[src/rtl/mx_int8_block_sequencer.sv]
// -----------------------------------------------------------------------------
// mx_int8_block_sequencer
//
// Collects BLOCK_SIZE bf16 elements, derives a shared E8M0 scale from the
// largest exponent in the block, then streams the block back out as MX int8
// elements (two's complement, implicit 2^-6 weight relative to the scale).
// Fill and emit phases alternate; they never overlap.
//
// Ports
//   clk_i        : clock, all state updates on the rising edge
//   rst_i        : asynchronous active-high reset
//   clear_i      : synchronous abort of the current block
//   in_valid_i   : bf16 element valid
//   in_ready_o   : sequencer accepts an element (high during FILL)
//   in_data_i    : bf16 element {sign, exp[7:0], mant[6:0]}
//   out_valid_o  : quantized element valid (high during EMIT)
//   out_ready_i  : consumer accepts an element
//   out_data_o   : MX int8 element
//   out_scale_o  : shared E8M0 block scale
//   out_last_o   : marks element BLOCK_SIZE-1 of a block
// -----------------------------------------------------------------------------
module mx_int8_block_sequencer #(
    parameter int BLOCK_SIZE = 32
) (
    input  logic        clk_i,
    input  logic        rst_i,
    input  logic        clear_i,
    input  logic        in_valid_i,
    output logic        in_ready_o,
    input  logic [15:0] in_data_i,
    output logic        out_valid_o,
    input  logic        out_ready_i,
    output logic [7:0]  out_data_o,
    output logic [7:0]  out_scale_o,
    output logic        out_last_o
);

    localparam int               CNT_W    = $clog2(BLOCK_SIZE);
    localparam logic [CNT_W-1:0] LAST_IDX = CNT_W'(BLOCK_SIZE - 1);

    typedef enum logic {
        FILL = 1'b0,
        EMIT = 1'b1
    } state_t;

    state_t           state_q, state_d;
    logic [CNT_W-1:0] wr_cnt_q, rd_cnt_q;
    logic [7:0]       max_exp_q, scale_q;
    logic             nan_flag_q;
    logic [15:0]      mem_q [BLOCK_SIZE];

    logic             in_fire, out_fire;
    logic [7:0]       in_exp, max_exp_d;
    logic             nan_flag_d;

    // bf16 -> int8 at the given block scale, round-to-nearest-even, saturating.
    function automatic logic [7:0] quantize(input logic [15:0] elem,
                                            input logic [7:0]  scale);
        logic [7:0]  exp_v;
        logic [7:0]  sig;
        logic [8:0]  sh;
        logic [15:0] shifted;
        logic [7:0]  q;
        logic [7:0]  rem;
        logic        round_up;
        logic [8:0]  mag;
        logic [7:0]  res;

        exp_v    = elem[14:7];
        sig      = {1'b1, elem[6:0]};
        // Nine bits so a (never expected) exponent above the scale wraps
        // to a large shift and flushes to zero instead of overflowing.
        sh       = 9'd1 + {1'b0, scale} - {1'b0, exp_v};
        shifted  = 16'h0000;
        q        = 8'h00;
        rem      = 8'h00;
        round_up = 1'b0;
        mag      = 9'h000;
        res      = 8'h00;

        if (scale != 8'hFF && exp_v != 8'h00 && sh < 9'd9) begin
            // Keep the discarded bits in the low byte to decide rounding.
            shifted  = {sig, 8'h00} >> sh[3:0];
            q        = shifted[15:8];
            rem      = shifted[7:0];
            round_up = (rem > 8'h80) || ((rem == 8'h80) && q[0]);
            mag      = {1'b0, q} + {8'h00, round_up};
            if (mag > 9'd127) begin
                mag = 9'd127;
            end
            res = elem[15] ? (~mag[7:0] + 8'd1) : mag[7:0];
        end
        return res;
    endfunction

    // A cycle with clear_i high never completes a handshake.
    assign in_fire    = in_valid_i  & (state_q == FILL) & ~clear_i;
    assign out_fire   = out_ready_i & (state_q == EMIT) & ~clear_i;

    assign in_exp     = in_data_i[14:7];
    assign max_exp_d  = (in_exp > max_exp_q) ? in_exp : max_exp_q;
    assign nan_flag_d = nan_flag_q | (in_exp == 8'hFF);

    // ---------------------------------------------------------------- FSM ---
    always_ff @(posedge clk_i or posedge rst_i) begin
        if (rst_i) begin
            state_q <= FILL;
        end else begin
            // NOTE: registers take non-blocking assignments so every flop
            // samples pre-edge values, whatever the block ordering.
            state_q <= state_d;
        end
    end

    always_comb begin
        // NOTE: default first, so no path through the block leaves state_d
        // unassigned and infers a latch.
        state_d = state_q;
        if (clear_i) begin
            state_d = FILL;
        end else begin
            case (state_q)
                FILL: if (in_fire  && wr_cnt_q == LAST_IDX) state_d = EMIT;
                EMIT: if (out_fire && rd_cnt_q == LAST_IDX) state_d = FILL;
                default: state_d = FILL;
            endcase
        end
    end

    // ----------------------------------------------------------- datapath ---
    always_ff @(posedge clk_i or posedge rst_i) begin
        if (rst_i) begin
            wr_cnt_q   <= '0;
            rd_cnt_q   <= '0;
            max_exp_q  <= 8'h00;
            nan_flag_q <= 1'b0;
            scale_q    <= 8'h00;
        end else if (clear_i) begin
            // The scale deliberately survives an abort.
            wr_cnt_q   <= '0;
            rd_cnt_q   <= '0;
            max_exp_q  <= 8'h00;
            nan_flag_q <= 1'b0;
        end else if (in_fire) begin
            wr_cnt_q   <= wr_cnt_q + 1'b1;  // wraps to 0 after the last element
            max_exp_q  <= max_exp_d;
            nan_flag_q <= nan_flag_d;
            if (wr_cnt_q == LAST_IDX) begin
                scale_q <= nan_flag_d ? 8'hFF : max_exp_d;
            end
        end else if (out_fire) begin
            rd_cnt_q <= rd_cnt_q + 1'b1;
            if (rd_cnt_q == LAST_IDX) begin
                rd_cnt_q   <= '0;
                max_exp_q  <= 8'h00;
                nan_flag_q <= 1'b0;
            end
        end
    end

    // NOTE: the element buffer has no reset; only entries written in the
    // current block are ever read, so resetting it would buy nothing.
    always_ff @(posedge clk_i) begin
        if (in_fire) begin
            mem_q[wr_cnt_q] <= in_data_i;
        end
    end

    // ------------------------------------------------------------ outputs ---
    assign in_ready_o  = (state_q == FILL);
    assign out_valid_o = (state_q == EMIT);
    assign out_scale_o = scale_q;
    // Gated outside EMIT so unwritten buffer entries never reach the port.
    assign out_data_o  = (state_q == EMIT) ? quantize(mem_q[rd_cnt_q], scale_q) : 8'h00;
    assign out_last_o  = (state_q == EMIT) && (rd_cnt_q == LAST_IDX);

endmodule

[config.mk]
export PLATFORM = asap7
export DESIGN_NAME = mx_int8_block_sequencer
export DESIGN_NICKNAME = d
export VERILOG_FILES = /design/src/rtl/mx_int8_block_sequencer.sv
export SDC_FILE = /design/constraint.sdc
export NUM_CORES = 1
export LEC_CHECK = 0
export ABC_CLOCK_PERIOD_IN_PS = 2890
export BUFFER_PORTS_ARGS = -buffer_cell BUFx2_ASAP7_75t_R
export CAP_MARGIN = 25
export CELL_PAD_IN_SITES_DETAIL_PLACEMENT = 0
export CELL_PAD_IN_SITES_GLOBAL_PLACEMENT = 1
export CORE_ASPECT_RATIO = 0.6
export CORE_MARGIN = 3
export CORE_UTILIZATION = 55
export CORNER = WC
export CTS_CLUSTER_SIZE = 30
export DETAILED_ROUTE_END_ITERATION = 10
export GPL_TIMING_DRIVEN = 0
export PLACE_DENSITY = 0.92
export SYNTH_ARGS = -nofsm -noshare
export SYNTH_HDL_FRONTEND = slang
export SYNTH_SLANG_ARGS = --single-unit
[constraint.sdc]
# times in ps, capacitances in fF
create_clock -name clk_i -period 2890 [get_ports clk_i]
set_input_delay 433.5 -clock clk_i [delete_from_list [all_inputs] [get_ports clk_i]]
set_output_delay 433.5 -clock clk_i [all_outputs]
set_load 2 [all_outputs]
After elaboration in Yosys (flattened, before gate mapping)
Memories as Yosys holds them, arrays and structs flattened. Cells that the tools add are included.

$add $sub $neg: 6. $lt $le $gt $ge: 4. Equality and inequality tests: 6. Shift operators: 1. Mux-type cells: 27. Bitwise gates (word level): 8. Reductions and logical operators: 15.

Operator list (count): 8-bit two-way mux (11); 5-bit two-way mux (6); 8-bit == test, second input constant (2); 16-bit by 4-bit >> shifter with 16-bit output (1); 5-bit by 1-bit adder with 5-bit output, second input constant (2); 5-bit == test, second input constant (2); 1-bit by 8-bit adder with 9-bit output, first input constant (1); 8-bit by 1-bit adder with 9-bit output (1); 9-bit by 7-bit > comparator with 1-bit output, second input constant (1); 9-bit by 4-bit < comparator with 1-bit output, second input constant (1); 1-bit two-way mux (9); 9-bit by 8-bit subtractor with 9-bit output (1); 8-bit by 1-bit adder with 8-bit output, second input constant (1); 8-bit > comparator (1); 8-bit > comparator, second input constant (1); 8-bit inequality test, second input constant (1); 8-bit NOT (1); 8-bit nonzero test (1); 1-bit logical AND (6); 3-bit nonzero test (2); 1-bit AND (4); 2-bit AND reduction (2); 2-bit nonzero test (2); 3-bit AND reduction (1); other kinds (5) (6).

Bits in registers: 28. Bits in writable memories: 512. Input port bits: 21. Output and inout port bits: 19. Word-level logic and storage cells: 74. Memories: 1.

Memories: mem_q (words 32, width 16, rd ports 1, clocked after Yosys merged registers in 0, wr ports 1, RTL line 50) `logic [15:0] mem_q [BLOCK_SIZE];`.

Logic depth before layout (Yosys ltp)
Gate-level depths: netlist of run 1.

Depth in word-level cells: 15. Gate-level depth with buffers: 25. Gate-level depth less buffers: 20.

Worst setup path before layout of run 1
No wires, ideal clock.

Kind: register to output. Start: register rd_cnt_q[1]. End: output port out_data_o[6]. Data arrival time: 1217.6 ps. Data required time: 2456.5 ps. Path slack: 1238.9 ps. Stages on the path, launching flop included: 24. Cells stage by stage: DFFASRHQNx1 -> BUFx6f -> BUFx12f -> BUFx3 -> BUFx2 -> BUFx2 -> AND2x2 -> AO21x1 -> AO222x2 -> OA22x2 -> AOI21x1 -> AO21x1 -> XNOR2x2 -> FAx1 -> INVx1 -> BUFx2 -> NOR3x1 -> OR3x1 -> OR5x1 -> AO222x2 -> AO211x2 -> OR4x1 -> OA211x2 -> OR3x1.

Cells in the longest elaborated chain, start to end: 15.

Ends and longest elaborated chain: start: declaration (RTL line 47) `logic [CNT_W-1:0] wr_cnt_q, rd_cnt_q;`; start signal: assignment (RTL line 152) `rd_cnt_q <= rd_cnt_q + 1'b1;`; memory 32 x 16 bit *; branches (longest 12 deep; another with 9-bit by 8-bit subtractor with 9-bit output); 8-bit two-way mux * (RTL line 81) `if (scale != 8'hFF && exp_v != 8'h00 && sh < 9'd9) begin`; 8-bit two-way mux * (RTL line 174) `assign out_data_o = (state_q == EMIT) ? quantize(mem_q[rd_cnt_q], scale_q) : 8'h00;`; end: declaration (RTL line 33) `output logic [7:0] out_data_o,`.

Every way passes the cells marked *. The select of a mux whose other input is x is not followed.

Final worst setup path of run 1
Start: register rd_cnt_q[2]. End: output port out_data_o[6].

The elaborated chain is that of the path after synthesis.

==> impl_results.md, run 1 <==
- Run status: completed
- CP Launch Point: rd_cnt_q[2]
- Vias: between 20000 and 30000
- Worst setup EP type: primary output
- Final worst-path cycle share: about three quarters
- Total power: a little over 400 uW
- Clock Sinks: 540
- Max IR drop VDD: a little over 0.5 mV
- Flops & latches, synth: 540
- Clock Power Share: a little under a third
- Critical path fanouts, max: 10
- Worst-path clk slew: approximately 28 ps
- First-pass DRT Iterations: 4
- Peak Freq: roughly 450 MHz
- Critical path class: register to primary output
- CP Cell Sequence: BUFx3, INVx2, BUFx3, BUFx2, BUFx2, BUFx2, BUFx2, OA22x2, AOI21x1, AO21x1, XNOR2x2, FAx1, FAx1, INVx1, BUFx2, AND3x1, AND3x1, AO32x1, BUFx3, NOR3x1, OA211x2, OR3x1, BUFx2
- Placement Setup Slack: around 910 ps
- Mapped cell area: about 380 sq um
- Critical Path RT: ~2500 ps
- Core ar.: approximately 680 sq um
- Cell variety after synth: 48
- Power Dens Cells: approximately 1000 nW/um^2
- CP peak stage delay: 255 ps
- Row count: between 70 and 80
- Most frequent cells in the layout: AO21x1 (609), DFFHQNx1 (512), NOR2x1 (501), BUFx2 (286), AND2x2 (119)
- Max-slew violations: 0
- NumNets Final: approximately 3000
- Comb pwr share: a little over a fifth
- Filler cell count in the final layout: between 3000 and 4000
- Leakage: roughly 5200 nW
- Synth top area cells: DFFHQNx1 (39%), AO21x1 (14%), NOR2x1 (12%)
- CP Data Arrival Time: around 1800 ps
- Clock H-tree levels: 1
- Endpoints failing setup: 0
- First-pass GRT wire length: 16000 microns
- Critical path startpoint category: register
- Final Core Density: 59.4%
- Number of max-cap violations: 0
- Count of final hold-check violations: 0
- Shortest period the worst path allows: approximately 2200 ps
- Worst path most repeated cell: BUFx2
- Slew @ Worst Pin: between 300 and 400 ps
- Setup TNS: 0 ps
- Clock latency on the worst-skew pair: approximately 150 ps
- WL final: 11500 microns
- Reg2reg end: nan_flag_q
- Commonest non-fill, non-tap cell in the layout: AO21x1
- Area grow syn2layout: 5.68%
- Hpwl dp: 8770 microns
- Share of cells above drive strength 1: 23.7%
- Deepest clock path buffer count: 3
- Clock skew: 16.9 ps
- Final worst slack: 688 ps
- Drt wl/cell: about 3.7 microns
- Vias per cell: approximately 9.5
- RR Startpoint: rd_cnt_q[0]
- Die Ht: roughly 26 microns
- Post-CTS setup buffers: 0
- Post-synth top flop: DFFHQNx1
- Sw Pwr: ~110 uW
- Largest net degree at the start of global routing: 27
- Starting Density: roughly 56%
- Reg-to-reg slack, setup: 1959 ps
- Vias in the first global route: 24981
- Initial DRC Count: a little under 800
- Yosys warns: 1
- Sequential share of power: 47.7%
- I/O Buffers: 32
- Post-route ant nets: 0
- Die area: 1050 sq um
- Async S/R FF share, synth: about 5.2%
- CTS resizes: 0
- CTS tree: built
- Sequential area share after synthesis: a little over two fifths
- CP max stage cell: FAx1
- Post-synthesis area per instance: ~0.13 sq um
- Hold WC Path Type: register to register
- CTS root buffer: BUFx8
- GPL Wtd Cong: around 0.64
- Antenna Cells: 0
- Die span in x: approximately 40 microns
- Yosys top cell area share: about 39%
- I/O pins: 40
- Crit path capture: out_data_o[6]
- Fraction of power spent switching nets: between 20% and 30%
- GRT Resource Usage Total: around 12%
- RSZ-0062 raised after global routing: false
- Dominant cell type by area after synthesis: DFFHQNx1
- Synth Instances: roughly 2800
- TritonCTS Buffers: 27
- Hold buffers post-CTS: 0
- Pint: about 300 uW
- Worst r2r path cells: 14
- Relative slew slack: 4.33%
- Drt drc: 0
- Grt total ovfl: 0
layer usage:
layer / share of wire [%] / global-route usage [%] / up-vias / routed length, microns
M1: - / - / 10065 / -
M5: 2.6 / 1.92 / 20 / 293
M3: 40 / 21.0 / 3367 / 4600
M7: 0 / 0 / - / 0
M2: 34 / 31.1 / 16036 / 3950
M4: 23 / 6.70 / 257 / 2610
M6: 0.26 / 0.187 / 0 / 30
critical path, delay by kind of cell (launching register included):
kind | cells | cell delay, ps
adder cells (fa/ha/maj) | 2 | 341
AO/OA/AOI/OAI | 5 | 243
flip-flops | 1 | 104
XOR/XNOR | 1 | 59
AND/OR/NAND/NOR | 4 | 176
buffers and inverters | 11 | 669
power by group through the flow:
stage	combinational, mW	sequential [mW]	clock [mW]
after floorplan	0.0745	0.202	0
after global routing	0.0897	0.197	0.133
after CTS	0.0852	0.197	0.127
final	0.0869	0.197	0.129
after detailed placement	0.0846	0.203	0
after global placement	0.0835	0.203	0
synth_stat cells, types with 20 or more instances:
master,number
OR3x1,44
NAND2x1,91
OA21x2,66
AOI221x1,20
OR4x1,26
AND3x1,93
DFFASRHQNx1,28
OA211x2,56
OR2x2,40
AND2x2,119
AO221x1,116
DFFHQNx1,512
AO21x1,609
AND4x1,22
INVx1,46
NOR2x1,501
BUFx2,250
flip-flops by register name (all words and copies together), names as in the netlist:
signal and flops:
max_exp_q 8, mem_q 512, nan_flag_q 1, out_scale_o 8, out_valid_o 1, rd_cnt_q 5
wr_cnt_q 5
kinds of logic after synthesis:
kind of cell | count (synthesis) | share of synthesized area (%)
AO/OA/AOI/OAI | 1003 | 28.7
XOR/XNOR | 17 | 0.728
adder cells (fa/ha/maj) | 5 | 0.249
buffers and inverters | 320 | 5.96
flip-flops | 540 | 42.0
other | 1 | 0.0115
AND/OR/NAND/NOR | 953 | 22.3
worst min path at each step:
stage | start | end | slack, ps | cells after the start
floorplan | out_scale_o[2] | out_scale_o[2] | 89 | 1
global placement | max_exp_q[6] | max_exp_q[6] | 93 | 1
global route | mem_q[30][12] | mem_q[30][12] | 98 | 2
finish | mem_q[30][11] | mem_q[30][11] | 96 | 2
CTS | max_exp_q[6] | max_exp_q[6] | 95 | 1
detailed placement | mem_q[28][5] | mem_q[28][5] | 95 | 2
area by class of cell:
| type | count | area, sq um | area share, % |
|---|---|---|---|
| inverter | 48 | 2.17 | 0.540 |
| tie | 28 | 1.22 | 0.304 |
| buffer | 272 | 20.5 | 5.11 |
| tap | 186 | 5.42 | 1.35 |
| clock buffer | 43 | 11.6 | 2.89 |
| timing repair buffer | 33 | 2.57 | 0.638 |
| sequential | 540 | 160 | 39.7 |
| multi-input combinational | 1978 | 198 | 49.2 |
| clock inverter | 6 | 0.787 | 0.196 |
metrics by stage:
| stage | instance area [sq um] | hold slack (ps) | cells |
|---|---|---|---|
| floorplan | 382 | 89.1 | 2866 |
| global placement | 390 | 92.6 | 3084 |
| detailed placement | 390 | 95.0 | 3085 |
| CTS | 402 | 94.9 | 3134 |
| global route | 402 | 97.7 | 3134 |
| finish | 402 | 96.1 | 3134 |
No activity file was read; power rests on OpenSTA's default activity.
==> run 2, diff against run 1 <==
- ABC_CLOCK_PERIOD_IN_PS: 2890 -> 1970
- CORE_UTILIZATION: 55 -> 46
- PLACE_DENSITY: 0.92 -> 0.83
- clock period: 2890 -> 1970 ps (I/O delays scaled with it)
==> run 2 against run 1 <==
  * Design area grew 0.16%
  * Non-clock buffer count up 2
  * Power up 46%
  * Critical path type unchanged
  * Critical endpoint unchanged
  * Largest cell class unchanged
  * Largest power group unchanged
  * Highest routed layer unchanged
==> impl_results.md, run 2 (synthesis gave the netlist of run 1 again) <==
- Vias: 29898 (+0.51%)
- Number of max-cap violations: 0 (unchanged)
- Power Dens Cells: 1500 nW/um^2 (+46%)
- Finished layout cell area: 403 sq um (+0.16%)
- CP peak stage delay: 127 ps (-127 ps)
- Post-DP Area: 390 sq um (+0.10%)
- Max IR drop VDD: 0.956 mV (+88%)
- WL final: 11900 microns (+3.6%)
- Max-slew violations: 0 (unchanged)
- GRT Resource Usage Total: 11.1% (-1.2 points)
- Final worst-path cycle share: between 90% and 100%
- Run status: completed
- Critical path startpoint category: register
- Most frequent cells in the layout: AO21x1 (609), DFFHQNx1 (512), NOR2x1 (501), BUFx2 (283), AND2x2 (119)
- Largest net degree at the start of global routing: 27 (unchanged)
- Clock latency on the worst-skew pair: 149 ps (-2 ps)
- Grt total ovfl: 0 (unchanged)
- Post-route ant nets: 0 (unchanged)
- Area grow syn2layout: 5.84%
- Multi-input gate area: 198 sq um (unchanged)
- Deepest clock path buffer count: 3 (unchanged)
- Worst setup EP type: primary output
- NumNets Final: 2955 (+0.068%)
- First-pass DRT Iterations: 5 (+1)
- Share of cells above drive strength 1: 23.8% (+0.052 points)
- Hpwl dp: 9180 microns (+4.7%)
- I/O pins: 40 (unchanged)
- Max reg flops: 512 (unchanged)
- CP max stage cell: DFFASRHQNx1
- CP Cell Sequence: INVx1, AND2x2, BUFx2, BUFx2, BUFx2, AO221x1, OAI21x1, OA211x2, AO21x1, XNOR2x2, FAx1, INVx1, BUFx2, NOR3x1, OR3x1, OR5x1, AO222x2, AO211x2, OR4x1, OA211x2, OR3x1, BUFx2
- Shortest period the worst path allows: a little under 2000 ps
- Slew @ Worst Pin: 176 ps (-130 ps)
- Antenna Cells: 0 (unchanged)
- Clock skew: 18.3 ps (+1.42 ps)
- Critical path fanouts, max: 10 (unchanged)
- Clock H-tree levels: 1 (unchanged)
- Setup TNS: 0 ps (unchanged)
- Hold WC Path Type: register to register
- CP Data Arrival Time: 1646 ps (-122 ps)
- Initial DRC Count: 787 (+0.90%)
- Vias in the first global route: 24596 (-1.5%)
- CTS resizes: 0 (unchanged)
- CTS tree: built
- Worst-path clk slew: 29 ps (about the same)
- Critical Path RT: 1675 ps (-782 ps)
- Core ar.: 811 sq um (+20%)
- Drt drc: 0 (unchanged)
- Filler cell count in the final layout: 3758 (+16%)
- Leakage: 5200 nW (about the same)
- I/O Buffers: 32 (unchanged)
- GPL Wtd Cong: 0.642 (+0.25%)
- Count of final hold-check violations: 0 (unchanged)
- Die area: 1220 sq um (+16%)
- Register area: 160 sq um (unchanged)
- Commonest non-fill, non-tap cell in the layout: AO21x1
- Relative slew slack: 45.0% (+41 points)
- Drt wl/cell: 3.77 microns (+3.0%)
- Critical path class: register to primary output
- Die span in x: 43.1 microns (+7.9%)
- Vias per cell: 9.48 (about the same)
- Clock Sinks: 540 (unchanged)
- Die Ht: 28.3 microns (+7.2%)
- Starting Density: 46.9% (-9.3 points)
- Worst path most repeated cell: BUFx2
- Endpoints failing setup: 0 (unchanged)
- CTS root buffer: BUFx8
- RSZ-0062 raised after global routing: false
- Row count: 81 (+9.5%)
- Most flop-heavy register: mem_q
- First-pass GRT wire length: 16400 microns (+2.8%)
- TritonCTS Buffers: 27 (unchanged)
- Peak Freq: 515 MHz
- Hold buffers post-CTS: 0 (unchanged)
## run 2: changes by cell type in the layout (fill, tap and decap cells not counted), sizes merged
cell,change
BUF,+1
INV,+1
## run 2: worst paths after layout
kind,cells after the start,slack [ps],end,start
max,22,28,out_data_o[6],rd_cnt_q[0]
min,1,96,max_exp_q[6],max_exp_q[6]
max reg2reg,14,1023,nan_flag_q,rd_cnt_q[0]
min reg2reg,1,96,max_exp_q[6],max_exp_q[6]
max in group asynchronous,3,1700,rd_cnt_q[2],rst_i
min in group asynchronous,2,167,max_exp_q[7],rst_i
## run 2: stage by stage
stage	power [mW]	instances	util, %	setup WS [ps]	hold WS (ps)
CTS	0.601	3155	49.7	26.9	95.5
floorplan	0.403	2866	-	457	89.1
detailed placement	0.419	3102	48.1	115	95.2
global route	0.616	3153	49.7	2.93	97.3
finish	0.604	3153	49.7	28.4	96.3
global placement	0.418	3101	48.1	112	92.8
## run 2: routing by layer
layer | GRT usage (%) | share of wire [%] | wire, microns | vias up
M5 | 1.34 | 2.1 | 245 | 25
M1 | - | - | - | 10068
M7 | 0 | 0 | 0 | -
M6 | 0 | 0.34 | 41 | 0
M3 | 18.3 | 39 | 4620 | 3338
M4 | 6.23 | 22 | 2570 | 247
M2 | 29.0 | 37 | 4420 | 16220
## run 2: timing repair
action	4_1_cts	5_1_grt
setup buffers	4	0
setup endpoints to repair	4	3
pin swaps	2	0
## run 2: power by group
part	total [mW]	internal, mW	switching (mW)
Clock	0.189	0.0996	0.0890
Combinational	0.127	0.0599	0.0643
Sequential	0.288	0.276	0.0108
## run 2: area by class of cell
cell class	count	area share, %
Sequential cell	540	39.7
Clock inverter	7	0.213
Tap cell	203	1.47
Multi-Input combinational cell	1978	49.1
Tie cell	28	0.304
Clock buffer	42	2.89
Buffer	270	5.06
Timing Repair Buffer	37	0.691
Inverter	48	0.539
## run 2: critical path: cells and delay by family, from the launching register on
kind	cells	cell delay [ps]
fa+ha+maj	1	121
simple gates	6	352
xor+xnor	1	58
flops	1	127
compound gates	7	374
buf+inv	7	441
==> run 3, diff against run 2 <==
- ABC_AREA: not set -> 1
- CTS_CLUSTER_SIZE: 30 -> 10
- PLACE_DENSITY: 0.83 -> 0.84
==> run 3 against run 2 <==
  * Wire length is 7.6% higher
  * Utilization is 0.19 points higher
  * Synthesized cell count is 22% higher
  * Clock skew is 0.62 ps lower
  * First-iteration DRC count is 20% lower
  * Flip-flop and latch count stayed put
  * Critical path depth is 8 higher
  * Die area is 9.0% higher
  * Sequential power is 8.3% higher
  * Non-clock buffer count is 3 higher
  * Design area is 12% higher
  * Power is 39% higher
  * Largest cell class unchanged
  * Largest power group unchanged
==> impl_results.md, run 3 <==
- Setup TNS: 0 ps (unchanged)
- Compound-cell area share of the yosys netlist: 28.3% (-0.43 points)
- Critical path class: register to primary output
- Max IR drop VDD: 0.987 mV (+3.3%)
- Share of cells above drive strength 1: 26.1% (+2.3 points)
- Vias per cell: 8.42 (-11%)
- Hold buffers post-CTS: 0 (unchanged)
- Non-filler cells, final: 3809 (+21%)
- Relative slew slack: 20.9% (-24 points)
- Mapped cell area: 422 sq um (+11%)
- Die area: 1330 sq um (+9.0%)
- Filler cell count in the final layout: 4789 (+27%)
- CP peak stage delay: 93 ps (-35 ps)
- Hold WC Path Type: register to register
- I/O Buffers: 32 (unchanged)
- Antenna Cells: 0 (unchanged)
- CTS tree: built
- Die span in x: 45.1 microns (+4.6%)
- Clock H-tree levels: 2 (+1)
- Most flop-heavy register: mem_q
- First-pass GRT wire length: 17600 microns (+7.5%)
- Hpwl dp: 9950 microns (+8.4%)
- Vias in the first global route: 26068 (+6.0%)
- First-pass DRT Iterations: 4 (-1)
- Endpoints failing setup: 0 (unchanged)
- Slew @ Worst Pin: 253 ps (+77.1 ps)
- Cell with the most instances after synthesis: NAND2x1
- Die Ht: 29.5 microns (+4.2%)
- Critical path startpoint category: register
- Post-synthesis area per instance: 0.122 sq um (-9.1%)
- Placement Setup Slack: 156 ps (+40.5 ps)
- Run status: completed
- I/O pins: 40 (unchanged)
- Initial DRC Count: 629 (-20%)
- Yosys warns: 1 (unchanged)
- Commonest non-fill, non-tap cell in the layout: NAND2x1
- Final worst-path cycle share: 97.1% (-1.5 points)
- TritonCTS Buffers: 59 (+120%)
- Largest family of logic cells by synthesized area: compound AO/OA/AOI/OAI gates
- Most frequent cells in the layout: NAND2x1 (520), DFFHQNx1 (512), OA21x2 (437), NOR2x1 (357), AO21x1 (349)
- Number of max-cap violations: 0 (unchanged)
- Vias: 32074 (+7.3%)
- Critical path fanouts, max: 10 (unchanged)
- Grt total ovfl: 0 (unchanged)
- RSZ-0062 raised after global routing: false
- Max-slew violations: 0 (unchanged)
- NumNets Final: 3610 (+22%)
- Sequential area share after synthesis: 37.9% (-4.1 points)
- Shortest period the worst path allows: 1913 ps (-29.0 ps)
- Simple-gate area share of the yosys netlist: 24.2% (+1.9 points)
- Synth Instances: 3464 (+22%)
- Adder-Cell Fraction of Synth Area: 0.224% (-0.025 points)
- Post-route ant nets: 0 (unchanged)
- Peak Freq: 523 MHz (+1.5%)
- Cell variety after synth: 43 (-10%)
- Dominant cell type by area after synthesis: DFFHQNx1
- Flops & latches, synth: 540 (unchanged)
- Final worst slack: 57.4 ps (+29.0 ps)
- Drt wl/cell: 3.36 microns (-11%)
- Async S/R FF share, synth: 5.19% (unchanged)
- GRT Resource Usage Total: 11.1% (about the same)
- Deepest clock path buffer count: 3 (unchanged)
- Placed Cells: 3740 (+21%)
- Leakage: 6350 nW (+22%)
- Critical Path RT: 1675 ps (about the same)
- Clock latency on the worst-skew pair: 156 ps (+7 ps)
- Multi-input gate area: 226 sq um (+14%)
- Worst-path clk slew: 19 ps (-10 ps)
- Yosys top cell area share: 35.3% (-3.9 points)
- Largest net degree at the start of global routing: 21 (-22%)
- XOR/XNOR Fraction of Synth Area: 0.649% (-0.079 points)
- Power Dens Cells: 1860 nW/um^2 (+24%)
- Synth top area cells: DFFHQNx1 (35%), NAND2x1 (11%), OA21x2 (11%)
- Max reg flops: 512 (unchanged)
- Final Core Density: 49.9% (+0.19 points)
- Worst path most repeated cell: BUFx2
- WHS: 93.2 ps (-3.15 ps)
- Starting Density: 46.6% (-0.33 points)
- Clock skew: 17.7 ps (-0.620 ps)
- Row count: 86 (+6.2%)
- CP max stage cell: FAx1
- Drt drc: 0 (unchanged)
- Count of final hold-check violations: 0 (unchanged)
- Core ar.: 907 sq um (+12%)
- WL final: 12800 microns (+7.6%)
- Register area: 160 sq um (unchanged)
- CTS root buffer: BUFx8
- Post-synth top flop: DFFHQNx1
- GPL Wtd Cong: 0.615 (-4.2%)
- Post-synth top cells: NAND2x1 (520), DFFHQNx1 (512), OA21x2 (437)
- Worst setup EP type: primary output
- Area grow syn2layout: 7.01%
- CP Data Arrival Time: 1617 ps (-29 ps)
- Clock Sinks: 540 (unchanged)
-- run 3: cell types whose count changed in the layout (fill, tap and decap cells not counted), moves of 54 or more --
cell,previous run,this run
NOR2x1,501,357
AO21x1,609,349
NAND2x1,91,520
OA211x2,56,2
OA21x2,66,437
INVx1,45,332
AOI21x1,17,135
OAI21x1,17,158
AO221x1,116,2
-- run 3: timing repair --
| action | CTS | global route |
|---|---|---|
| setup endpoints to repair | 3 | 5 |
| pin swaps | 0 | 0 |
| resized for setup | 1 | 1 |
| setup buffers | 0 | 1 |
-- run 3: power by group --
part | switching (mW) | internal (mW)
logic | 0.150 | 0.112
clock network | 0.103 | 0.159
registers | 0.0119 | 0.298
total | 0.265 | 0.569
-- run 3: path summary, 6_finish.rpt --
| check | depth (start not counted) | from | slack [ps] | to |
|---|---|---|---|---|
| setup / recovery | 30 | rd_cnt_q[0] | 57 | out_data_o[6] |
| min in group asynchronous | 2 | rst_i | 156 | max_exp_q[5] |
| hold reg to reg | 1 | out_scale_o[5] | 93 | out_scale_o[5] |
| max in group asynchronous | 3 | rst_i | 1723 | out_scale_o[0] |
| setup reg to reg | 14 | rd_cnt_q[2] | 1065 | max_exp_q[1] |
| hold / removal | 1 | out_scale_o[5] | 93 | out_scale_o[5] |
-- run 3: area by class of cell --
cell class / instances / area share, %
Buffer: 276 / 4.84
Clock buffer: 67 / 4.15
Clock inverter: 2 / 0.129
Inverter: 339 / 3.31
Multi-Input combinational cell: 2307 / 49.9
Sequential cell: 540 / 35.4
Tap cell: 216 / 1.39
Tie cell: 28 / 0.271
Timing Repair Buffer: 34 / 0.606
-- run 3: cells by family after synthesis --
logic type / count (synthesis)
xor gates and xnor gates: 17
DFF: 540
other: 1
AOI/OAI and AO/OA: 1152
buffers and inverters: 616
adders and majority gates: 5
and+or+nand+nor: 1133
-- run 3: worst max-delay path: cells and delay by family, from the launching register on --
kind | cells | cell delay, ps
buf+inv | 11 | 608
xor+xnor | 1 | 55
compound gates | 11 | 340
flops | 1 | 86
fa+ha+maj | 1 | 93
simple gates | 6 | 250
-- run 3: through the flow --
step	instance area, sq um	power, mW
2_1_floorplan	424	0.549
3_3_place_gp	432	0.580
3_5_place_dp	432	0.581
4_1_cts	452	0.837
5_1_grt	452	0.862
6_report	452	0.841
-- run 3: per-layer routing --
| metal | vias up | share of wire, % | wire length (microns) | global-route usage, % |
|---|---|---|---|---|
| M2 | 17611 | 41 | 5230 | 30.2 |
| M7 | - | 0 | 0 | 0 |
| M5 | 16 | 1.5 | 190 | 1.15 |
| M6 | 2 | 0.078 | 10 | 0 |
| M3 | 2845 | 37 | 4780 | 17.4 |
| M4 | 202 | 20 | 2610 | 6.14 |
| M1 | 11398 | - | - | - |
